==> config.mk <==
export PLATFORM = asap7
export DESIGN_NAME = key_entry_controller_flat
export DESIGN_NICKNAME = d
export VERILOG_FILES = /design/src/rtl/aes_ui_pkg.sv /design/src/rtl/key_entry_controller_if.sv /design/src/rtl/button_conditioner.sv /design/src/rtl/key_entry_controller.sv /design/src/flat_wrapper.sv
export SDC_FILE = /design/constraint.sdc
export NUM_CORES = 1
export LEC_CHECK = 0
export BUFFER_PORTS_ARGS = -buffer_cell BUFx2_ASAP7_75t_R
export CELL_PAD_IN_SITES_DETAIL_PLACEMENT = 1
export CELL_PAD_IN_SITES_GLOBAL_PLACEMENT = 1
export CORE_AREA = 1 1 8.1 13.4
export CORNER = WC
export DETAILED_ROUTE_END_ITERATION = 10
export DIE_AREA = 0 0 9.1 14.4
export HOLD_SLACK_MARGIN = 3.0
export PLACE_DENSITY = 0.86
export SETUP_SLACK_MARGIN = 5.0
export SLEW_MARGIN = 20
export SYNTH_ARGS = -nofsm -noshare
export SYNTH_HDL_FRONTEND = slang
export SYNTH_HIERARCHICAL = 1
export SYNTH_MINIMUM_KEEP_SIZE = 0
export SYNTH_SLANG_ARGS = --single-unit
==> constraint.sdc <==
# times in ps, capacitances in fF
create_clock -name clk -period 395 [get_ports clk]
set_input_delay 59.25 -clock clk [delete_from_list [all_inputs] [get_ports clk]]
set_output_delay 59.25 -clock clk [all_outputs]
set_load 10 [all_outputs]
==> src/rtl/aes_ui_pkg.sv <==
// Shared definitions for the AES front-panel user interface.
// Holds the phase codes that the key entry controller reports and that the
// display controller renders, plus the write-target select encodings used on
// the key/text write port into the AES core.
package aes_ui_pkg;

  // Entry phase codes, also used directly as the FSM state encoding
  typedef enum logic [3:0] {
    PH_IDLE = 4'd0,
    PH_KEY  = 4'd1,
    PH_TEXT = 4'd2,
    PH_RUN  = 4'd3,
    PH_DONE = 4'd4
  } phase_e;

  // Write target select on the AES core write port
  localparam logic WR_SEL_KEY  = 1'b0;
  localparam logic WR_SEL_TEXT = 1'b1;

endpackage

==> src/rtl/key_entry_controller_if.sv <==
// Byte write port between the key entry controller and the AES core.
// Signals:
//   wr_valid - write request, held until accepted
//   wr_ready - core accepts the write this cycle
//   wr_sel   - target, WR_SEL_KEY or WR_SEL_TEXT
//   wr_addr  - byte index within the key or text block
//   wr_data  - byte value
// Modports: master (controller side), slave (AES core side).
interface key_entry_controller_if;

  logic       wr_valid;
  logic       wr_ready;
  logic       wr_sel;
  logic [3:0] wr_addr;
  logic [7:0] wr_data;

  modport master (
    output wr_valid,
    output wr_sel,
    output wr_addr,
    output wr_data,
    input  wr_ready
  );

  modport slave (
    input  wr_valid,
    input  wr_sel,
    input  wr_addr,
    input  wr_data,
    output wr_ready
  );

endinterface

==> src/rtl/button_conditioner.sv <==
// Conditions one raw push-button into a single-cycle press pulse.
// Chain: two-flop synchronizer -> optional debouncer -> rising-edge detector.
// Optional feature macro: KEY_ENTRY_DEBOUNCE_EN. When defined, the accepted
// level only follows the synchronized level after it has differed for
// DEBOUNCE_CYCLES consecutive cycles. When undefined, the edge detector runs
// straight off the synchronizer and the press latency is 3 cycles.
// Ports:
//   clk     - clock
//   rst     - asynchronous active-low reset
//   btn_i   - raw asynchronous active-high button
//   press_o - registered one-cycle press pulse
module button_conditioner #(
  parameter int unsigned DEBOUNCE_CYCLES = 250000
) (
  input  logic clk,
  input  logic rst,
  input  logic btn_i,
  output logic press_o
);

  logic sync1_q;
  logic sync2_q;
  logic prev_q;
  logic press_q;
  logic level;

  // Two-flop synchronizer for the asynchronous button input
  always_ff @(posedge clk or negedge rst) begin
    if (!rst) begin
      sync1_q <= 1'b0;
      sync2_q <= 1'b0;
    end else begin
      sync1_q <= btn_i;
      sync2_q <= sync1_q;
    end
  end

`ifdef KEY_ENTRY_DEBOUNCE_EN
  localparam int unsigned CntW = (DEBOUNCE_CYCLES > 1) ? $clog2(DEBOUNCE_CYCLES) : 1;

  logic [CntW-1:0] cnt_q;
  logic            stable_q;

  // Counts consecutive cycles of disagreement; any agreement restarts the count
  always_ff @(posedge clk or negedge rst) begin
    if (!rst) begin
      cnt_q    <= '0;
      stable_q <= 1'b0;
    end else if (sync2_q != stable_q) begin
      if (cnt_q == CntW'(DEBOUNCE_CYCLES - 1)) begin
        stable_q <= sync2_q;
        cnt_q    <= '0;
      end else begin
        cnt_q <= cnt_q + 1'b1;
      end
    end else begin
      cnt_q <= '0;
    end
  end

  assign level = stable_q;
`else
  assign level = sync2_q;
`endif

  // Rising-edge detector with a registered pulse output
  always_ff @(posedge clk or negedge rst) begin
    if (!rst) begin
      prev_q  <= 1'b0;
      press_q <= 1'b0;
    end else begin
      prev_q  <= level;
      press_q <= level & ~prev_q;
    end
  end

  assign press_o = press_q;

endmodule

==> src/rtl/key_entry_controller.sv <==
// Front-panel key/plaintext entry controller for the AES encrypter.
// Conditions four buttons, runs the entry phase FSM, lets the operator dial
// 16 key bytes and 16 plaintext bytes, and writes each committed byte to the
// AES core over a valid/ready port. Also drives the display-facing values.
// Optional feature macro: KEY_ENTRY_DEBOUNCE_EN (debouncer in each button
// conditioner; without it DEBOUNCE_CYCLES has no effect).
// Ports:
//   clk, rst                    - clock, asynchronous active-low reset
//   btn_inc/dec/next/set        - raw active-high buttons
//   done                        - AES core finished level
//   wr (master)                 - byte write port to the AES core
//   start                       - one-cycle encryption start pulse
//   set                         - one-cycle pulse per accepted set press
//   cur_phase                   - current phase code
//   seven_num                   - byte currently being edited
module key_entry_controller
  import aes_ui_pkg::*;
#(
  parameter int unsigned DEBOUNCE_CYCLES = 250000,
  parameter int unsigned NUM_BYTES       = 16
) (
  input  logic                  clk,
  input  logic                  rst,
  input  logic                  btn_inc,
  input  logic                  btn_dec,
  input  logic                  btn_next,
  input  logic                  btn_set,
  input  logic                  done,
  key_entry_controller_if.master wr,
  output logic                  start,
  output logic                  set,
  output logic [3:0]            cur_phase,
  output logic [7:0]            seven_num
);

  localparam logic [3:0] LastIdx = 4'(NUM_BYTES - 1);

  logic incPress, decPress, nextPress, setPress;

  button_conditioner #(.DEBOUNCE_CYCLES(DEBOUNCE_CYCLES)) u_inc  (.clk(clk), .rst(rst), .btn_i(btn_inc),  .press_o(incPress));
  button_conditioner #(.DEBOUNCE_CYCLES(DEBOUNCE_CYCLES)) u_dec  (.clk(clk), .rst(rst), .btn_i(btn_dec),  .press_o(decPress));
  button_conditioner #(.DEBOUNCE_CYCLES(DEBOUNCE_CYCLES)) u_next (.clk(clk), .rst(rst), .btn_i(btn_next), .press_o(nextPress));
  button_conditioner #(.DEBOUNCE_CYCLES(DEBOUNCE_CYCLES)) u_set  (.clk(clk), .rst(rst), .btn_i(btn_set),  .press_o(setPress));

  phase_e     state_q, state_d;
  logic [3:0] idx_q, idx_d;
  logic [7:0] val_q, val_d;
  logic       wrValid_q, wrValid_d;
  logic       wrSel_q, wrSel_d;
  logic [3:0] wrAddr_q, wrAddr_d;
  logic [7:0] wrData_q, wrData_d;
  logic       start_q, start_d;

  // State and output registers
  always_ff @(posedge clk or negedge rst) begin
    if (!rst) begin
      state_q   <= PH_IDLE;
      idx_q     <= '0;
      val_q     <= '0;
      wrValid_q <= 1'b0;
      wrSel_q   <= WR_SEL_KEY;
      wrAddr_q  <= '0;
      wrData_q  <= '0;
      start_q   <= 1'b0;
    end else begin
      state_q   <= state_d;
      idx_q     <= idx_d;
      val_q     <= val_d;
      wrValid_q <= wrValid_d;
      wrSel_q   <= wrSel_d;
      wrAddr_q  <= wrAddr_d;
      wrData_q  <= wrData_d;
      start_q   <= start_d;
    end
  end

  // Next-state logic. Inside KEY/TEXT the priority is set > pending write >
  // next > inc/dec, so presses arriving while a write is pending are dropped.
  always_comb begin
    state_d   = state_q;
    idx_d     = idx_q;
    val_d     = val_q;
    wrValid_d = wrValid_q;
    wrSel_d   = wrSel_q;
    wrAddr_d  = wrAddr_q;
    wrData_d  = wrData_q;
    start_d   = 1'b0;

    case (state_q)
      PH_IDLE: begin
        if (setPress) begin
          state_d = PH_KEY;
          idx_d   = '0;
          val_d   = '0;
        end
      end

      PH_KEY, PH_TEXT: begin
        if (setPress) begin
          state_d   = PH_IDLE;
          idx_d     = '0;
          val_d     = '0;
          wrValid_d = 1'b0;
        end else if (wrValid_q) begin
          if (wr.wr_ready) begin
            wrValid_d = 1'b0;
            val_d     = '0;
            if (idx_q == LastIdx) begin
              idx_d = '0;
              if (state_q == PH_KEY) begin
                state_d = PH_TEXT;
              end else begin
                state_d = PH_RUN;
                start_d = 1'b1;
              end
            end else begin
              idx_d = idx_q + 4'd1;
            end
          end
        end else if (nextPress) begin
          wrValid_d = 1'b1;
          wrSel_d   = (state_q == PH_TEXT) ? WR_SEL_TEXT : WR_SEL_KEY;
          wrAddr_d  = idx_q;
          wrData_d  = val_q;
        end else if (incPress && !decPress) begin
          val_d = val_q + 8'd1;
        end else if (decPress && !incPress) begin
          val_d = val_q - 8'd1;
        end
      end

      PH_RUN: begin
        if (setPress) begin
          state_d = PH_IDLE;
        end else if (done) begin
          state_d = PH_DONE;
        end
      end

      PH_DONE: begin
        if (setPress) begin
          state_d = PH_KEY;
          idx_d   = '0;
          val_d   = '0;
        end
      end

      default: state_d = PH_IDLE;
    endcase
  end

  assign wr.wr_valid = wrValid_q;
  assign wr.wr_sel   = wrSel_q;
  assign wr.wr_addr  = wrAddr_q;
  assign wr.wr_data  = wrData_q;
  assign start       = start_q;
  assign set         = setPress;
  assign cur_phase   = state_q;
  assign seven_num   = val_q;

endmodule

==> src/flat_wrapper.sv <==
// flat-port wrapper written by rule: the top's interface ports become plain ports
module key_entry_controller_flat import aes_ui_pkg::*;
#(
  parameter int unsigned DEBOUNCE_CYCLES = 250000,
  parameter int unsigned NUM_BYTES       = 16
)
  (clk, rst, btn_inc, btn_dec, btn_next, btn_set, done, start, set, cur_phase, seven_num, wr_wr_valid, wr_wr_sel, wr_wr_addr, wr_wr_data, wr_wr_ready);
  key_entry_controller_if wr_i ();
  input  logic clk;
  input  logic rst;
  input  logic btn_inc;
  input  logic btn_dec;
  input  logic btn_next;
  input  logic btn_set;
  input  logic done;
  output logic start;
  output logic set;
  output logic [3:0] cur_phase;
  output logic [7:0] seven_num;
  output wire logic [$bits(wr_i.wr_valid)-1:0] wr_wr_valid;
  output wire logic [$bits(wr_i.wr_sel)-1:0] wr_wr_sel;
  output wire logic [$bits(wr_i.wr_addr)-1:0] wr_wr_addr;
  output wire logic [$bits(wr_i.wr_data)-1:0] wr_wr_data;
  input wire logic [$bits(wr_i.wr_ready)-1:0] wr_wr_ready;
  assign wr_wr_valid = wr_i.wr_valid;
  assign wr_wr_sel = wr_i.wr_sel;
  assign wr_wr_addr = wr_i.wr_addr;
  assign wr_wr_data = wr_i.wr_data;
  assign wr_i.wr_ready = wr_wr_ready;
  key_entry_controller #(.DEBOUNCE_CYCLES(DEBOUNCE_CYCLES), .NUM_BYTES(NUM_BYTES)) u_core (.clk(clk), .rst(rst), .btn_inc(btn_inc), .btn_dec(btn_dec), .btn_next(btn_next), .btn_set(btn_set), .done(done), .wr(wr_i), .start(start), .set(set), .cur_phase(cur_phase), .seven_num(seven_num));
endmodule
==> impl_metrics.json <==
{
  "htree_levels": 2,
  "area_growth_pct": 29.29,
  "swShare": 0.4713,
  "startpoint_type": "flop",
  "relSlewSlack": 0.5741,
  "crit_type": "reg -> reg",
  "num_io_pins": 36,
  "fmax_mhz": 2532,
  "cts_buffers": 5,
  "period_share": 0.9998,
  "diodes": 0,
  "r2r_cells": 7,
  "tns_ps": 0,
  "grt_max_degree": 47,
  "die_y_um": 14.40,
  "clock_skew_ps": 4.719,
  "core.rowCount": 45,
  "yosys.area.top_type": "DFFASRHQNx1",
  "setup_viol": 0,
  "path_clk_slew_ps": 37,
  "power.density_mw_per_mm2": 9841,
  "antenna_left": 0,
  "synth.area.top_cells": "DFFASRHQNx1, INVx1, OA21x2",
  "internal-power_uw": 235.9,
  "switchingPower_uw": 210.7,
  "clock-root-buffer": "BUFx4",
  "worstPathMaxFanout": 6,
  "status": "completed",
  "grt_pass1_vias": 2386,
  "dpl.hpwl_um": 491.5,
  "die-width_um": 9.100,
  "cts_tree": "built",
  "ys_top_cells_by_count": "DFFASRHQNx1, INVx1, NAND2x1, OA21x2, AND3x1",
  "ys_async_sr_fraction": 1.000,
  "end_kind": "flop",
  "maxCapViolations": 0,
  "ys_seq_area_frac": 0.4963,
  "nFillCells": 603,
  "pwr-share-seq": 0.315,
  "min_period_ps": 394.9,
  "worst_pin_slew_ps": 136.3,
  "holdWs_ps": 12.98,
  "reg2reg_setup_slack_ps": 0.06,
  "worstPathArrival_ps": 450,
  "synth.distinct_cells": 45,
  "vdd_drop_max_mv": 2.029,
  "synthesis.instances": 240,
  "clockBufferDepth": 2,
  "start_util": 0.4088,
  "drt-initial-drc-count": 51,
  "hold_path_class": "in -> async",
  "drive_gt1_frac": 0.4152,
  "dominantRegCellSynth": "DFFASRHQNx1",
  "rsz0062_at_grt": "yes",
  "grt_pass1_wl_mm": 1.072,
  "cts_sinks": 46,
  "seqCellArea_sq_um": 17.44,
  "firstDrtPassIters": 3,
  "p_leak_uw": 0.4605,
  "fin_nets": 351,
  "grt_overflow": 0,
  "dieArea_sq_um": 131.0,
  "worstReg2RegStart": "u_core/cur_phase[1]$_DFFE_PN0P_",
  "drc": 0,
  "r2r-end": "u_core/wr.wr_data[0]$_DFFE_PN0P_",
  "netlist_area_sq_um": 35.14,
  "io_buffer_count": 34,
  "routed_wl_um": 692,
  "grt_usage": 0.06493,
  "ys_warn_count": 37,
  "slew_viol_final": 0,
  "multi_input_comb_area_sq_um": 14.24,
  "hold_viol": 0,
  "synth_top_area_share": 0.4963,
  "routed_via_density": 5.505,
  "post_drt_wl_per_cell_um": 1.602,
  "critPathRequiredTime_ps": 450,
  "num_vias": 2378,
  "p_clk_frac": 0.125,
  "syn_avg_cell_area_sq_um": 0.1464,
  "gp_congestion": 0.4930,
  "clkLatencyLatePin_ps": 82,
  "coreArea_sq_um": 85.95,
  "comb_power_share": 0.560,
  "post-synth-top-count-cell": "DFFASRHQNx1",
  "ys_seq_elements": 46
}
## repair_timing
action / in CTS / in global routing
hold endpoints to repair: 4 / 0
setup buffers: 4 / 4
pin swaps: 0 / 1
hold buffers: 8 / 0
cloned: 0 / 2
setup endpoints to repair: 7 / 21
gates resized for setup: 8 / 24
## state kept, by name (all words and copies together) (netlist names), 3 cells and up
| name | count |
|---|---|
| u_core/cur_phase | 3 |
| u_core/wr.wr_addr | 4 |
| u_core/wr.wr_data | 8 |
| u_core/idx_q | 4 |
| u_core/seven_num | 8 |
## power groups by stage
stage          clock network (uW)  registers [uW]  logic, uW
2_1_floorplan                   0             143        198
3_3_place_gp                    0             145        231
3_5_place_dp                    0             146        233
4_1_cts                      57.4             142        240
5_1_grt                      59.7             142        259
6_report                     55.9             141        250
## worst max-delay path by stage
stage	endpoint	slack, ps	startpoint
after floorplan	u_core/seven_num[4]$_DFFE_PN0P_	-2	u_core/wr.wr_valid$_DFFE_PN0P_
after global placement	u_core/wr.wr_data[1]$_DFFE_PN0P_	19	u_core/u_set/press_o$_DFF_PN0_
after detailed placement	u_core/seven_num[7]$_DFFE_PN0P_	15	u_core/seven_num[0]$_DFFE_PN0P_
after CTS	u_core/wr.wr_data[1]$_DFFE_PN0P_	1	u_core/cur_phase[1]$_DFFE_PN0P_
after global routing	u_core/wr.wr_data[0]$_DFFE_PN0P_	-3	u_core/cur_phase[1]$_DFFE_PN0P_
final	u_core/wr.wr_data[0]$_DFFE_PN0P_	0.06	u_core/cur_phase[1]$_DFFE_PN0P_
## logic make-up (layout without fill, tap and decap cells)
logic type               after synthesis  after routing  synth area share
buffers and inverters                 64            125            0.1137
XOR/XNOR                               4              4           0.01909
AO/OA/AOI/OAI                         49             49            0.1589
flip-flops                            46             46            0.4963
AND/OR/NAND/NOR                       70             70            0.2008
adder cells (fa/ha/maj)                1              1          0.003734
other                                  6             47          0.007469
## worst max-delay path, stage by stage (launching register included)
cell	delay (ps)
DFFASRHQNx1	100
BUFx3	38
XOR2x1	40
AND3x4	44
AND3x4	53
BUFx12f	35
NAND2x1	20
OA21x2	34
## final cells by class
cell class | instances | area share
inverters | 48 | 0.05392
clock buffers | 6 | 0.01508
well taps | 90 | 0.05777
repair buffers | 71 | 0.1306
tie cells | 47 | 0.04525
flip-flops and latches | 46 | 0.3838
multi-input cells | 124 | 0.3135
## metrics by stage
step	std cells	instance area (sq um)	setup WS (ps)	util	power [uW]
global route	432	45.43	-2.877	0.5286	461.2
CTS	426	43.68	1.424	0.5082	438.6
floorplan	281	37.08	-2.023	-	340.9
global placement	408	41.95	19.29	0.4880	376.1
detailed placement	408	41.95	14.93	0.4880	379.4
finish	432	45.43	0.06095	0.5286	447.1
## routing by layer
layer	track usage	wire length, um	up-vias
M1	-	-	921
M2	0.1177	215	1342
M3	0.1495	415	92
M4	0.02023	39	23
M5	0.02448	22	0
M6	0	0	0
M7	0	0	-
## cells in the final DEF (no fill, tap or decap), drive strengths merged, types with 2 or more instances in the layout
| master | instances |
|---|---|
| OA211 | 6 |
| AND4 | 9 |
| AO221 | 3 |
| XNOR2 | 2 |
| DFFASRHQN | 46 |
| BUF | 77 |
| OR4 | 2 |
| XOR2 | 2 |
| AND5 | 2 |
| OA21 | 17 |
| AOI21 | 2 |
| OR3 | 3 |
| AND2 | 11 |
| AO21 | 9 |
| NAND2 | 18 |
| OAI21 | 5 |
| INV | 48 |
| AOI211 | 2 |
| AO32 | 2 |
| AND3 | 12 |
| NOR2 | 9 |
| TIEHI | 46 |
No activity file was read; power rests on OpenSTA's default activity.
